[src/rtl/pwm_fade_pkg.sv]
// Shared types and register map for the PWM duty fade sequencer.
package pwm_fade_pkg;

  localparam int unsigned REG_ADDR_WIDTH = 4;

  localparam logic [REG_ADDR_WIDTH-1:0] GPIO_OUT_ADDR   = 4'h0;
  localparam logic [REG_ADDR_WIDTH-1:0] GPIO_IN_ADDR    = 4'h4;
  localparam logic [REG_ADDR_WIDTH-1:0] PWM_DUTY_ADDR   = 4'h8;
  localparam logic [REG_ADDR_WIDTH-1:0] PWM_PERIOD_ADDR = 4'hC;

  typedef enum logic [2:0] {
    IDLE  = 3'd0,
    LOAD  = 3'd1,
    ISSUE = 3'd2,
    WAIT  = 3'd3,
    DONE  = 3'd4
  } fade_state_e;

endpackage

[src/rtl/pwm_fade_step.sv]
// Saturating single step of cur toward to by at most step; never overshoots or wraps.
module pwm_fade_step #(
  parameter int unsigned DATA_WIDTH = 32
) (
  input  logic [DATA_WIDTH-1:0] cur,
  input  logic [DATA_WIDTH-1:0] to,
  input  logic [DATA_WIDTH-1:0] step,
  output logic [DATA_WIDTH-1:0] next_c
);

  logic [DATA_WIDTH-1:0] diff;

  always_comb begin
    diff   = '0;
    next_c = to;
    // Comparing the remaining distance first keeps cur +/- step inside [min(cur,to), max(cur,to)].
    if (cur < to) begin
      diff   = to - cur;
      next_c = (diff <= step) ? to : cur + step;
    end else if (cur > to) begin
      diff   = cur - to;
      next_c = (diff <= step) ? to : cur - step;
    end
  end

endmodule

[src/rtl/pwm_fade_ctrl.sv]
// PWM duty fade sequencer sharing the regfile write port with the bus (bus has priority).
// Optional PWM_FADE_ABORT_EN: a bus write to the duty register cancels a running fade.
module pwm_fade_ctrl
  import pwm_fade_pkg::*;
#(
  parameter int unsigned ADDR_WIDTH = 4,
  parameter int unsigned DATA_WIDTH = 32,
  parameter int unsigned CNT_WIDTH  = 16
) (
  input  logic                  ACLK,
  input  logic                  ARESET_N,
  input  logic                  bus_write_en,
  input  logic [ADDR_WIDTH-1:0] bus_write_addr,
  input  logic [DATA_WIDTH-1:0] bus_write_data,
  input  logic                  fade_start,
  input  logic [DATA_WIDTH-1:0] fade_from,
  input  logic [DATA_WIDTH-1:0] fade_to,
  input  logic [DATA_WIDTH-1:0] fade_step,
  input  logic [CNT_WIDTH-1:0]  fade_interval,
  output logic                  write_en,
  output logic [ADDR_WIDTH-1:0] write_addr,
  output logic [DATA_WIDTH-1:0] write_data,
  output logic                  fade_busy,
  output logic                  fade_done,
  output logic                  fade_abort
);

  fade_state_e state_q, state_d;

  logic [DATA_WIDTH-1:0] from_q, from_d;
  logic [DATA_WIDTH-1:0] to_q, to_d;
  logic [DATA_WIDTH-1:0] step_q, step_d;
  logic [DATA_WIDTH-1:0] cur_q, cur_d;
  logic [CNT_WIDTH-1:0]  interval_q, interval_d;
  logic [CNT_WIDTH-1:0]  cnt_q, cnt_d;

  logic                  write_en_q, write_en_d;
  logic [ADDR_WIDTH-1:0] write_addr_q, write_addr_d;
  logic [DATA_WIDTH-1:0] write_data_q, write_data_d;
  logic                  busy_q, busy_d;
  logic                  done_q, done_d;

  logic [DATA_WIDTH-1:0] next_duty_c;
  logic [DATA_WIDTH-1:0] pend_val_c;
  logic                  abort_c;

  pwm_fade_step #(
    .DATA_WIDTH (DATA_WIDTH)
  ) u_step (
    .cur    (cur_q),
    .to     (to_q),
    .step   (step_q),
    .next_c (next_duty_c)
  );

`ifdef PWM_FADE_ABORT_EN
  logic abort_q;
  logic duty_hit_c;

  assign duty_hit_c = bus_write_en && (bus_write_addr == ADDR_WIDTH'(PWM_DUTY_ADDR));
  // Only a fade that still has writes outstanding can be cancelled.
  assign abort_c    = duty_hit_c && (state_q inside {LOAD, ISSUE, WAIT});

  always_ff @(posedge ACLK or negedge ARESET_N) begin
    if (!ARESET_N) begin
      abort_q <= 1'b0;
    end else begin
      abort_q <= abort_c;
    end
  end

  assign fade_abort = abort_q;
`else
  assign abort_c    = 1'b0;
  assign fade_abort = 1'b0;
`endif

  // A held write (ISSUE) re-issues cur_q; a write maturing out of WAIT uses the fresh step.
  assign pend_val_c = (state_q == ISSUE) ? cur_q : next_duty_c;

  always_comb begin
    state_d      = state_q;
    from_d       = from_q;
    to_d         = to_q;
    step_d       = step_q;
    cur_d        = cur_q;
    interval_d   = interval_q;
    cnt_d        = cnt_q;
    write_en_d   = 1'b0;
    write_addr_d = '0;
    write_data_d = '0;

    if (bus_write_en) begin
      write_en_d   = 1'b1;
      write_addr_d = bus_write_addr;
      write_data_d = bus_write_data;
    end

    if (abort_c) begin
      state_d = IDLE;
    end else begin
      case (state_q)
        IDLE: begin
          if (fade_start) begin
            from_d     = fade_from;
            to_d       = fade_to;
            step_d     = (fade_step == '0) ? DATA_WIDTH'(1) : fade_step;
            interval_d = (fade_interval == '0) ? CNT_WIDTH'(1) : fade_interval;
            state_d    = LOAD;
          end
        end
        LOAD: begin
          cur_d   = from_q;
          state_d = ISSUE;
        end
        ISSUE, WAIT: begin
          if ((state_q == WAIT) && (cnt_q > CNT_WIDTH'(1))) begin
            cnt_d = cnt_q - CNT_WIDTH'(1);
          end else if (bus_write_en) begin
            // Bus owns the port this cycle; park the pending value unchanged.
            cur_d   = pend_val_c;
            state_d = ISSUE;
          end else begin
            write_en_d   = 1'b1;
            write_addr_d = ADDR_WIDTH'(PWM_DUTY_ADDR);
            write_data_d = pend_val_c;
            cur_d        = pend_val_c;
            cnt_d        = interval_q;
            state_d      = (pend_val_c == to_q) ? DONE : WAIT;
          end
        end
        DONE: begin
          state_d = IDLE;
        end
        default: begin
          state_d = IDLE;
        end
      endcase
    end

    busy_d = (state_d != IDLE);
    done_d = (state_d == DONE);
  end

  always_ff @(posedge ACLK or negedge ARESET_N) begin
    if (!ARESET_N) begin
      state_q      <= IDLE;
      from_q       <= '0;
      to_q         <= '0;
      step_q       <= '0;
      cur_q        <= '0;
      interval_q   <= '0;
      cnt_q        <= '0;
      write_en_q   <= 1'b0;
      write_addr_q <= '0;
      write_data_q <= '0;
      busy_q       <= 1'b0;
      done_q       <= 1'b0;
    end else begin
      state_q      <= state_d;
      from_q       <= from_d;
      to_q         <= to_d;
      step_q       <= step_d;
      cur_q        <= cur_d;
      interval_q   <= interval_d;
      cnt_q        <= cnt_d;
      write_en_q   <= write_en_d;
      write_addr_q <= write_addr_d;
      write_data_q <= write_data_d;
      busy_q       <= busy_d;
      done_q       <= done_d;
    end
  end

  assign write_en   = write_en_q;
  assign write_addr = write_addr_q;
  assign write_data = write_data_q;
  assign fade_busy  = busy_q;
  assign fade_done  = done_q;

endmodule
[config.mk]
export PLATFORM = ihp-sg13g2
export DESIGN_NAME = pwm_fade_ctrl
export DESIGN_NICKNAME = d
export VERILOG_FILES = /design/src/rtl/pwm_fade_pkg.sv /design/src/rtl/pwm_fade_step.sv /design/src/rtl/pwm_fade_ctrl.sv
export SDC_FILE = /design/constraint.sdc
export NUM_CORES = 1
export LEC_CHECK = 0
export ABC_CLOCK_PERIOD_IN_PS = 3700
export BUFFER_PORTS_ARGS = -buffer_cell sg13g2_buf_4
export CAP_MARGIN = 20
export CORE_MARGIN = 20
export CORE_UTILIZATION = 40
export DETAILED_ROUTE_END_ITERATION = 7
export SLEW_MARGIN = 25
export SYNTH_ARGS = -nofsm -noshare
export SYNTH_HDL_FRONTEND = slang
export SYNTH_SLANG_ARGS = --single-unit
[constraint.sdc]
create_clock -name ACLK -period 3.7 [get_ports ACLK]
set_input_delay 0.74 -clock ACLK [delete_from_list [all_inputs] [get_ports ACLK]]
set_output_delay 0.74 -clock ACLK [all_outputs]
set_load 0.02 [all_outputs]
* Word-level counts from Yosys, hierarchy flattened *
Cells that the tools add are included.

storage, ports and cells
  register bits = 202
  input bits = 152
  output and inout port bits = 40
  word-level logic and storage cells = 67

cells by class
  add/subtract/negate cells = 5
  order comparisons = 5
  equality and inequality tests = 7
  muxes and demuxes = 28
  reductions and logical operators = 10

operator list
  cell                                                                   number
  32-bit 2-to-1 mux                                                      11
  32-bit subtractor                                                      3
  32-bit <= comparator                                                   2
  32-bit case mux with 2 select lines                                    1
  16-bit 2-to-1 mux                                                      3
  32-bit adder                                                           1
  32-bit equality test                                                   1
  32-bit > comparator                                                    1
  32-bit zero test                                                       1
  32-bit < comparator                                                    1
  16-bit by 1-bit > comparator with 1-bit output, second input constant  1
  16-bit zero test                                                       1
  4-bit 2-to-1 mux                                                       4
  16-bit by 1-bit subtractor with 16-bit output, second input constant   1
  3-bit 2-to-1 mux                                                       4
  3-bit case mux with 3 select lines                                     1
  3-bit by 2-bit equality test with 1-bit output, second input constant  2
  2-bit AND reduction                                                    3
  1-bit 2-to-1 mux                                                       4
  3-bit by 1-bit equality test with 1-bit output, second input constant  1
  3-bit equality test, second input constant                             1
  3-bit zero test                                                        1
  3-bit nonzero test                                                     1
  2-bit by 1-bit != test with 1-bit output, second input constant        1
  other kinds (4)                                                        4

* Longest topological paths before layout *
Gate-level depths: netlist of run 1.

  depth after elaboration = 12
  mapped depth = 29
  mapped depth without buffers = 20

* Hierarchy *
From an unflattened synthesis of run 1, not the netlist that was laid out.

second synthesis, totals
  cell total of the unflattened synthesis = 2842
  area, all modules = 36758.4 um^2

modules (own cells, without submodules)
  module         instances  cells an instance  area an instance (um^2)  sequential area each (um^2)
  pwm_fade_step  1          1974               19642.6                  0.0
  pwm_fade_ctrl  1          868                17115.8                  9846.7

* Worst setup path before layout of run 1 *
No wires, ideal clock.

  path type = register to register
  start = reg cur_q[3]
  end = reg done_q, in the netlist fade_done
  library setup time = 0.117 ns
  arrival = 3.387 ns
  required time = 3.583 ns
  path slack = 0.195 ns
  stages on the path, launching flop included = 29
  path buffers = 8
  clock period less this slack = 3.505 ns
  path through = dfrbpq_1 buf_8 xnor2_1 buf_4 nand4_1 buf_2 nand3b_1 buf_4 a21oi_2 a221oi_1 buf_4 mux2_1 or3_1 a221oi_1 nand4_1 nor3_1 or4_1 buf_1 and2_1 buf_4 buf_8 mux2_1 or4_1 nand4_1 nor4_1 and4_1 nand4_1 nor4_2 and2_1

between the ends
  cells in the longest elaborated chain, start to end = 12
  elaborated cells on any way between the ends = 19
  classes of those cells = add/sub: 4; order compare: 4; eq/ne: 2; mux: 9

ends and longest elaborated chain
  element                               RTL line              text
  from (decl)                           pwm_fade_ctrl.sv:33   logic [DATA_WIDTH-1:0] cur_q, cur_d;
  from (signal assigned)                pwm_fade_ctrl.sv:164  cur_q <= cur_d;
  32-bit subtractor                     pwm_fade_step.sv:21   diff = cur - to;
  32-bit <= comparator                  pwm_fade_step.sv:22   next_c = (diff <= step) ? to : cur - step;
  32-bit 2-to-1 mux                     pwm_fade_step.sv:22
  32-bit 2-to-1 mux                     pwm_fade_step.sv:20   end else if (cur > to) begin
  32-bit 2-to-1 mux                     pwm_fade_step.sv:17   if (cur < to) begin
  32-bit 2-to-1 mux *                   pwm_fade_ctrl.sv:79   assign pend_val_c = (state_q == ISSUE) ? cur_q : next_duty_c;
  32-bit equality test *                pwm_fade_ctrl.sv:129  state_d = (pend_val_c == to_q) ? DONE : WAIT;
  3-bit 2-to-1 mux *                    pwm_fade_ctrl.sv:129
  3-bit 2-to-1 mux *                    pwm_fade_ctrl.sv:119  end else if (bus_write_en) begin
  3-bit 2-to-1 mux *                    pwm_fade_ctrl.sv:117  if ((state_q == WAIT) && (cnt_q > CNT_WIDTH'(1))) begin
  3-bit case mux with 3 select lines *  pwm_fade_ctrl.sv:102  case (state_q)
  3-bit equality test *                 pwm_fade_ctrl.sv:142  done_d = (state_d == DONE);
  via done_d                            pwm_fade_ctrl.sv:41   logic done_q, done_d;
  to (signal assigned)                  pwm_fade_ctrl.sv:171  done_q <= done_d;
  to (decl)                             pwm_fade_ctrl.sv:41

The timed path passes the listed nets; every way through them passes the cells marked *.
A chain may end at the register's enable or synchronous reset.

* Worst setup path in the final report of run 1 *
  start = reg to_q[12]
  end = reg done_q, in the netlist fade_done

between the ends
  cells in the longest elaborated chain, start to end = 12
  elaborated cells on any way between the ends = 17
  classes of those cells = add/sub: 2; order compare: 4; eq/ne: 2; mux: 9

ends and longest elaborated chain
  element                               RTL line              text
  from (decl)                           pwm_fade_ctrl.sv:31   logic [DATA_WIDTH-1:0] to_q, to_d;
  from (signal assigned)                pwm_fade_ctrl.sv:162  to_q <= to_d;
  32-bit subtractor                     pwm_fade_step.sv:21
  32-bit <= comparator                  pwm_fade_step.sv:22
  32-bit 2-to-1 mux                     pwm_fade_step.sv:22
  32-bit 2-to-1 mux                     pwm_fade_step.sv:20
  32-bit 2-to-1 mux                     pwm_fade_step.sv:17
  32-bit 2-to-1 mux                     pwm_fade_ctrl.sv:79
  32-bit equality test *                pwm_fade_ctrl.sv:129
  3-bit 2-to-1 mux *                    pwm_fade_ctrl.sv:129
  3-bit 2-to-1 mux *                    pwm_fade_ctrl.sv:119
  3-bit 2-to-1 mux *                    pwm_fade_ctrl.sv:117
  3-bit case mux with 3 select lines *  pwm_fade_ctrl.sv:102
  3-bit equality test *                 pwm_fade_ctrl.sv:142
  via done_d                            pwm_fade_ctrl.sv:41

Marked as above.

==> run summary, run 1 <==
Fillers - 5786
Fraction of layout cells with a size suffix above 1 - 14.55%
Ports - 192
Static Leak - 3165 nW
Via density - 6.583
Status - complete, but fails checks
Min-delay src - cnt_q[9]
Cell Pwr Density - 101.2 mW/mm^2
Place WS - -0.9202 ns
Fmax - 235.7 MHz
Die height - 353.5 um
Worst setup margin - -0.5423 ns
Initial antenna violation count - 0
Total Routing Usage GR - 13.50%
Worst-path maximum fanout - 7
CP required - 3.85 ns
Final HPWL DP - 113700 um
Vias in the first global route - 26450
Drt first pass iters - 5
Initial core utilization - 40.54%
Distinct cells, synth - 38
Metal3 routed WL - 64140 um
Worst Clk Skew - 0.01771 ns
Routed WL - 135200 um
Tcrit/Tclk final - 114.7%
Flops & latches, synth - 201
Die footprint - 0.1250 mm^2
Largest net degree at the start of global routing - 9
Slowest cell on crit path - nand4_1
Syn Area/Cell - 12.58 um^2
# diodes - 0
CTS tree - built
Peak supply drop - 3.861 mV
Sw Share - 15.31%
Gate power share - 3.6%
Fin Hold WS - 0.3036 ns
Commonest non-fill, non-tap cells in the layout - buf_1, o21ai_1, nand2_1, nor2_1, buf_4
Crit path time final - 4.242 ns
CP endpoint kind - register
CP bufs+invs - 7
Most common cell after layout, fill and taps aside - buf_1
Clk buf depth - 3
Fin. Hold Viols - 0
Nets - 4378
GPL Wtd Cong - 0.6470
Crit path kind - reg -> reg
Tightest Pin Transition - 0.6490 ns
Relative slew slack - 74.12%
Clk sinks - 201
Hold Path Class - reg -> reg
Max incr delay on CP - 0.36 ns
Slew Viols, Final - 0
Crit path DAT - 4.39 ns
Setup crit start - to_q[12]
Worst-path clk slew - 0.02 ns
Horiz. Die Dim - 353.5 um
DRT iter0 DRCs - 2492
Failing checks - setup timing
RSZ-0062 raised after global routing - yes
Mapped cell area - 0.03932 mm^2
Ys Warns - 1
Area Overhead vs Synth - 30.30%
Root buffer cell - buf_16
Max layer used - Metal5
Core Rows - 82
Internal - 4.390 mW
Reg area - 0.009887 mm^2
Final count of negative-setup-slack endpoints - 60
Worst-Skew Late Latency - 0.28 ns
Routed wire per std cell - 31.97 um
# DRC - 0
Post-route setup TNS - -13.47 ns
Metal4 wire length - 14820 um
Global-route wire length before repair - 194000 um
FF-to-FF Start - to_q[12]
Total global routing overflow - 0
Delay-heaviest family, CP - simple AND/OR/NAND/NOR gates
Cell count after synthesis - 3126
Post-DRT Antenna Nets - 0
Max-Cap Viols - 0
Post-Syn Nets - 3278
WL Metal2 - 55730 um
Core Footprint - 0.09701 mm^2
Multi-input logic area - 0.02594 mm^2
NetSw - 0.7938 mW
PortBufs - 190
Top_reg_cell synth - dfrbpq_1
# Taps - 0
CTS buffer count - 31
Clk pwr share - 39.4%
Reg power frac - 56.9%
H-tree Lvls - 2
Vias - 27830
Sequential share of the synthesized area - 25.04%
Critical Path Source Type - register
Max-fanout violation count - 0
==> metrics by stage <==
stage	instance area (um^2)	utilization [%]	instances	power (mW)
after detailed placement	47060	48.51	4031	3.166
after floorplan	39320	-	3126	3.002
after global placement	47060	48.51	4031	3.164
final	51240	52.82	4228	5.187
after global routing	51240	52.82	4228	5.294
after CTS	49980	51.52	4179	5.192
==> tightest hold or removal path, stage by stage, from the launching register on <==
cell	delay, ns
dfrbpq_1	0.19
nand2_1	0.04
o21ai_1	0.04
==> metal layers <==
| metal | track usage [%] | vias to the layer above |
|---|---|---|
| Metal5 | 0 | - |
| Metal4 | 1.714 | 48 |
| Metal3 | 23.36 | 1700 |
| Metal2 | 29.66 | 12790 |
| Metal1 | - | 13290 |
==> Yosys cell counts, types with 92 or more instances <==
| cell | n | share of area [%] |
|---|---|---|
| xnor2_1 | 139 | 5.1 |
| nor2_1 | 242 | 4.5 |
| buf_1 | 235 | 4.3 |
| a21oi_1 | 225 | 5.2 |
| mux2_1 | 144 | 6.6 |
| o21ai_1 | 331 | 7.6 |
| nand2b_1 | 92 | 2.1 |
| inv_1 | 121 | 1.7 |
| a221oi_1 | 122 | 4.5 |
| nand3_1 | 100 | 2.3 |
| nand2_1 | 320 | 5.9 |
| dfrbpq_1 | 201 | 25 |
==> power groups by stage <==
| stage | combinational (mW) | sequential, mW | clock (mW) |
|---|---|---|---|
| after floorplan | 0.0152 | 2.99 | 0 |
| after CTS | 0.192 | 2.95 | 2.05 |
| after global placement | 0.190 | 2.97 | 0 |
| after detailed placement | 0.192 | 2.97 | 0 |
| final | 0.189 | 2.95 | 2.05 |
| after global routing | 0.204 | 2.95 | 2.14 |
==> flip-flops by register name (all words and copies together) (netlist names) <==
signal	flops
write_en	1
write_data	32
fade_busy	1
fade_done	1
interval_q	16
state_q	2
cnt_q	16
write_addr	4
to_q	32
cur_q	32
step_q	32
from_q	32
==> cell type report <==
class | count | area share [%]
flip-flops and latches | 201 | 19.30
repair buffers | 1438 | 25.72
inverters | 122 | 1.317
clock inverters | 1 | 0.01062
tie cells | 1 | 0.01416
multi-input cells | 2431 | 50.64
clock buffers | 34 | 3.010
==> kinds of logic after synthesis <==
logic type                count (synthesis)  synth area share, %
DFF                                     201                25.04
other                                     1              0.01846
xor gates and xnor gates                200                7.383
buffers and inverters                   493                10.35
AOI/OAI and AO/OA                       851                22.54
muxes                                   144                6.645
and+or+nand+nor                        1236                28.02
==> timing repair <==
action	4_1_cts	5_1_grt
setup endpoints to repair	67	67
hold buffers	0	0
pin swaps	92	98
resized for setup	121	156
setup buffers	114	80
==> final timing paths <==
kind	to	slack, ns	cells past startpoint
max	fade_done	-0.54	27
min	cnt_q[9]	0.30	2
max reg2reg	fade_done	-0.54	27
min reg2reg	cnt_q[9]	0.30	2
max in group asynchronous	step_q[6]	2.17	4
min in group asynchronous	cur_q[30]	0.90	2
Note: power is estimated with default switching activity, not from simulation.
==> run 2: changes to the inputs <==
--- a/config.mk
+++ b/config.mk
@@ -9,8 +9,10 @@
 export BUFFER_PORTS_ARGS = -buffer_cell sg13g2_buf_4
 export CAP_MARGIN = 20
 export CORE_MARGIN = 20
-export CORE_UTILIZATION = 40
+export CORE_UTILIZATION = 44
 export DETAILED_ROUTE_END_ITERATION = 7
+export PLACE_DENSITY_LB_ADDON = 0.15
+export SKIP_CTS_REPAIR_TIMING = 1
 export SLEW_MARGIN = 25
 export SYNTH_ARGS = -nofsm -noshare
 export SYNTH_HDL_FRONTEND = slang
==> run summary, run 2 (synthesis gave the netlist of run 1 again) <==
GPL Wtd Cong - 0.6264
Fmax - 239.7 MHz
H-tree Lvls - 2
Core Footprint - 0.08803 mm^2
Tcrit/Tclk final - 112.8%
Total Routing Usage GR - 15.03%
Place WS - -0.5398 ns
Clk buf depth - 3
CTS buffer count - 31
Gate power share - 3.7%
Static Leak - 2647 nW
Cell Pwr Density - 102.8 mW/mm^2
Utilization after layout - 57.42%
Hold Path Depth - 2
Max-fanout violation count - 0
Initial core utilization - 44.67%
# Taps - 0
# DRC - 0
Via density - 6.696
Clk sinks - 201
FF-to-FF Start - to_q[2]
CTS tree - built
Routed wire per std cell - 33.25 um
PortBufs - 190
RSZ-0062 raised after global routing - yes
Crit path DAT - 4.32 ns
Worst-path clk slew - 0.03 ns
Die footprint - 0.1149 mm^2
DRT iter0 DRCs - 2461
Setup crit start - to_q[2]
Status - complete, but fails checks
Final count of negative-setup-slack endpoints - 31
Core Rows - 78
Worst setup margin - -0.4721 ns
Tightest Pin Transition - 0.8978 ns
CP required - 3.85 ns
Largest net degree at the start of global routing - 9
Root buffer cell - buf_16
Fraction of layout cells with a size suffix above 1 - 13.46%
Fillers - 5106
Routed WL - 138100 um
Failing checks - setup timing
Worst-Skew Late Latency - 0.27 ns
Reg power frac - 56.8%
Vias - 27820
Drt first pass iters - 5
Global-route wire length before repair - 197800 um
Internal - 4.390 mW
Relative slew slack - 64.19%
Reg area - 0.009876 mm^2
R2R Setup Slk - -0.47 ns
Sw Share - 15.44%
Total global routing overflow - 0
Clk pwr share - 39.5%
# diodes - 0
Die height - 338.9 um
Ports - 192
Crit path kind - reg -> reg
Vias in the first global route - 26510
Placed Area - 0.04731 mm^2
Post-DRT Antenna Nets - 0
Final Cell Area - 0.05055 mm^2
Most common cell after layout, fill and taps aside - buf_1
Multi-input logic area - 0.02590 mm^2
Peak supply drop - 4.071 mV
Worst-path maximum fanout - 6
NetSw - 0.8023 mW
Commonest non-fill, non-tap cells in the layout - buf_1, o21ai_1, nand2_1, nor2_1, buf_4
Critical R2R Capture - fade_done
Slew Viols, Final - 0
Fin. Hold Viols - 0
Nets - 4304
Critical Path Source Type - register
Slowest cell on crit path - a221oi_1
Area Overhead vs Synth - 28.55%
Crit path time final - 4.172 ns
Initial antenna violation count - 0
Max-Cap Viols - 0
Horiz. Die Dim - 338.9 um
End point of the critical path - fade_done
Max incr delay on CP - 0.29 ns
Worst Clk Skew - 0.01494 ns
Hold Path Class - reg -> reg
Final HPWL DP - 118300 um
Post-route setup TNS - -4.226 ns
CP endpoint kind - register
Reg2reg path depth - 27
==> run 2: power groups by stage <==
stage / clock network (mW) / registers (mW) / logic, mW
3_5_place_dp: 0 / 2.97 / 0.192
5_1_grt: 2.13 / 2.95 / 0.204
4_1_cts: 2.05 / 2.95 / 0.192
6_report: 2.05 / 2.95 / 0.190
2_1_floorplan: 0 / 2.99 / 0.0152
3_3_place_gp: 0 / 2.97 / 0.189
==> run 2: cell type report <==
type	count	share of cell area [%]
clock buffers	34	3.051
tie cells	1	0.01436
repair buffers	1364	24.82
flip-flops and latches	201	19.54
inverters	122	1.332
multi-input cells	2431	51.23
clock inverters	1	0.01436
==> run 2: worst min path at each step <==
| stage | startpoint | end | slack (ns) |
|---|---|---|---|
| finish | cnt_q[7] | cnt_q[7] | 0.29 |
| global route | from_q[8] | from_q[8] | 0.32 |
| CTS | cnt_q[7] | cnt_q[7] | 0.30 |
| detailed placement | cnt_q[7] | cnt_q[7] | 0.29 |
| global placement | cnt_q[11] | cnt_q[11] | 0.28 |
| floorplan | cnt_q[7] | cnt_q[7] | 0.27 |
==> run 2: per-stage QoR <==
step	hold WS, ns	instances	total power, mW
2_1_floorplan	0.2704	3126	3.002
3_3_place_gp	0.2846	4035	3.164
3_5_place_dp	0.2887	4035	3.166
4_1_cts	0.2957	4070	5.193
5_1_grt	0.3217	4154	5.286
6_report	0.2945	4154	5.195
==> run 2: layer usage <==
layer | track usage, % | up-vias | share of wire [%] | wire length (um)
Metal5 | 0.1620 | - | 0.69 | 959
Metal4 | 1.339 | 85 | 9.4 | 12960
Metal3 | 26.21 | 1726 | 48 | 65700
Metal2 | 33.13 | 12870 | 42 | 58500
Metal1 | - | 13140 | - | -
==> run 2: critical path, delay by kind of cell, from the launching register on <==
kind / cells / cell delay, ns
simple gates: 13 / 1.98
xor+xnor: 2 / 0.31
buf+inv: 7 / 0.73
compound gates: 5 / 0.81
flops: 1 / 0.20
==> run 3: changes to the inputs <==
--- a/config.mk
+++ b/config.mk
@@ -5,7 +5,7 @@
 export SDC_FILE = /design/constraint.sdc
 export NUM_CORES = 1
 export LEC_CHECK = 0
-export ABC_CLOCK_PERIOD_IN_PS = 3700
+export ABC_CLOCK_PERIOD_IN_PS = 4700
 export BUFFER_PORTS_ARGS = -buffer_cell sg13g2_buf_4
 export CAP_MARGIN = 20
 export CORE_MARGIN = 20
==> constraint.sdc (replaced) <==
create_clock -name ACLK -period 4.7 [get_ports ACLK]
set_input_delay 0.94 -clock ACLK [delete_from_list [all_inputs] [get_ports ACLK]]
set_output_delay 0.94 -clock ACLK [all_outputs]
set_load 0.02 [all_outputs]
==> run summary, run 3 (synthesis gave the netlist of run 1 again) <==
Status - finished clean
Fin. Hold Viols - 0
Critical Path Source Type - register
Clk buf depth - 3
Critical R2R Capture - fade_done
GPL Wtd Cong - 0.6500
Worst-path clk slew - 0.03 ns
Tightest Pin Transition - 0.8899 ns
Static Leak - 2980 nW
FF-to-FF Start - cur_q[3]
Via density - 7.366
Horiz. Die Dim - 338.9 um
Fraction of layout cells with a size suffix above 1 - 9.980%
Vias - 25240
Worst-Skew Late Latency - 0.27 ns
CTS tree - built
Initial antenna violation count - 1
Final count of negative-setup-slack endpoints - 0
Final Cell Area - 0.04389 mm^2
Die footprint - 0.1149 mm^2
PortBufs - 190
Nets - 3577
Placed Area - 0.04135 mm^2
Final HPWL DP - 109200 um
Global-route wire length before repair - 183700 um
Crit path DAT - 4.76 ns
End point of the critical path - fade_done
Routed WL - 129200 um
Total Routing Usage GR - 14.03%
Post-route setup TNS - 0 ns
# Taps - 0
CP endpoint kind - register
Area Overhead vs Synth - 11.62%
Hold Path Class - reg -> reg
H-tree Lvls - 2
Crit path kind - reg -> reg
CTS buffer count - 31
Vias in the first global route - 23800
Slew Viols, Final - 0
Cells along the critical path - buf_1, nor2b_1, o21ai_1, and4_1, a21oi_1, o21ai_1, a21oi_1, nor4_1, a21oi_1, a221oi_1, a22oi_1, a21oi_1, or4_1, buf_1, buf_1, a221oi_1, buf_1, a22oi_1, nand4_1, a22oi_1, and4_1, nand4_1, nor4_2, and2_1
Peak supply drop - 6.049 mV
Initial core utilization - 44.67%
Slowest cell on crit path - and4_1
Commonest non-fill, non-tap cells in the layout - buf_1, o21ai_1, nand2_1, nor2_1, a21oi_1
Cell Pwr Density - 92.89 mW/mm^2
Setup crit start - cur_q[3]
Worst-path maximum fanout - 6
Metal4 wire length - 12310 um
Die height - 338.9 um
Metal3 routed WL - 61200 um
Post-DRT Antenna Nets - 0
Most common cell after layout, fill and taps aside - buf_1
DRT iter0 DRCs - 2265
Drt first pass iters - 5
Max-Cap Viols - 0
Max incr delay on CP - 0.30 ns
Root buffer cell - buf_16
Worst Clk Skew - 0.01829 ns
R2R Setup Slk - 0.09 ns
Core Footprint - 0.08803 mm^2
Max-fanout violation count - 0
Reg2reg path depth - 24
Largest net degree at the start of global routing - 9
Clk sinks - 201
Ports - 192
# diodes - 0
Fmax - 216.8 MHz
Total global routing overflow - 0
Relative slew slack - 64.51%
Routed wire per std cell - 37.70 um
Tcrit/Tclk final - 98.12%
Core Rows - 78
WL Metal2 - 54350 um
CP required - 4.84 ns
PnR Total Power - 4.077 mW
Crit path time final - 4.612 ns
# DRC - 0
## run 3: changes by cell type in the layout (fill, tap and decap cells not counted), sizes merged
cell and delta:
buf -727
## run 3: how the worst min path moves through the flow
stage | startpoint | end | cells after the start
after floorplan | cnt_q[7] | cnt_q[7] | 2
after global placement | cnt_q[11] | cnt_q[11] | 2
after detailed placement | cnt_q[7] | cnt_q[7] | 2
after CTS | cnt_q[7] | cnt_q[7] | 2
after global routing | cnt_q[5] | cnt_q[5] | 2
final | cnt_q[7] | cnt_q[7] | 2
## run 3: where the power goes
group          switching, mW  internal [mW]
combinational         0.0650         0.0829
clock                  0.550           1.05
sequential           0.00312           2.32
## run 3: area by class of cell
cell class / count / area (um^2)
Multi-Input combinational cell: 2431 / 25540
Timing Repair Buffer: 637 / 6256
Inverter: 122 / 673.1
Clock inverter: 1 / 7.258
Sequential cell: 201 / 9859
Clock buffer: 34 / 1542
Fill cell: 5371 / 44140
Tie cell: 1 / 7.258
## run 3: metal layers
layer | track usage (%) | vias up | share of wire [%]
Metal1 | - | 11670 | -
Metal4 | 1.386 | 122 | 9.5
Metal3 | 24.28 | 1601 | 47
Metal2 | 30.78 | 11850 | 42
Metal5 | 0.3357 | - | 1.0
## run 3: worst max-delay path: cells and delay by family (launching register included)
family	cells	cell delay, ns
buffers and inverters	4	0.52
AO/OA/AOI/OAI	11	1.96
AND/OR/NAND/NOR	9	1.76
flip-flops	1	0.24
## run 3: stage by stage
| stage | setup slack, ns | hold WS [ns] | utilization (%) | instances |
|---|---|---|---|---|
| after floorplan | 1.195 | 0.2704 | - | 3126 |
| after global placement | -0.5482 | 0.2884 | 46.97 | 3302 |
| after detailed placement | -0.5416 | 0.2914 | 46.97 | 3302 |
| after CTS | -0.5960 | 0.2981 | 48.73 | 3337 |
| after global routing | -0.1066 | 0.3153 | 49.86 | 3427 |
| final | 0.08813 | 0.2954 | 49.86 | 3427 |
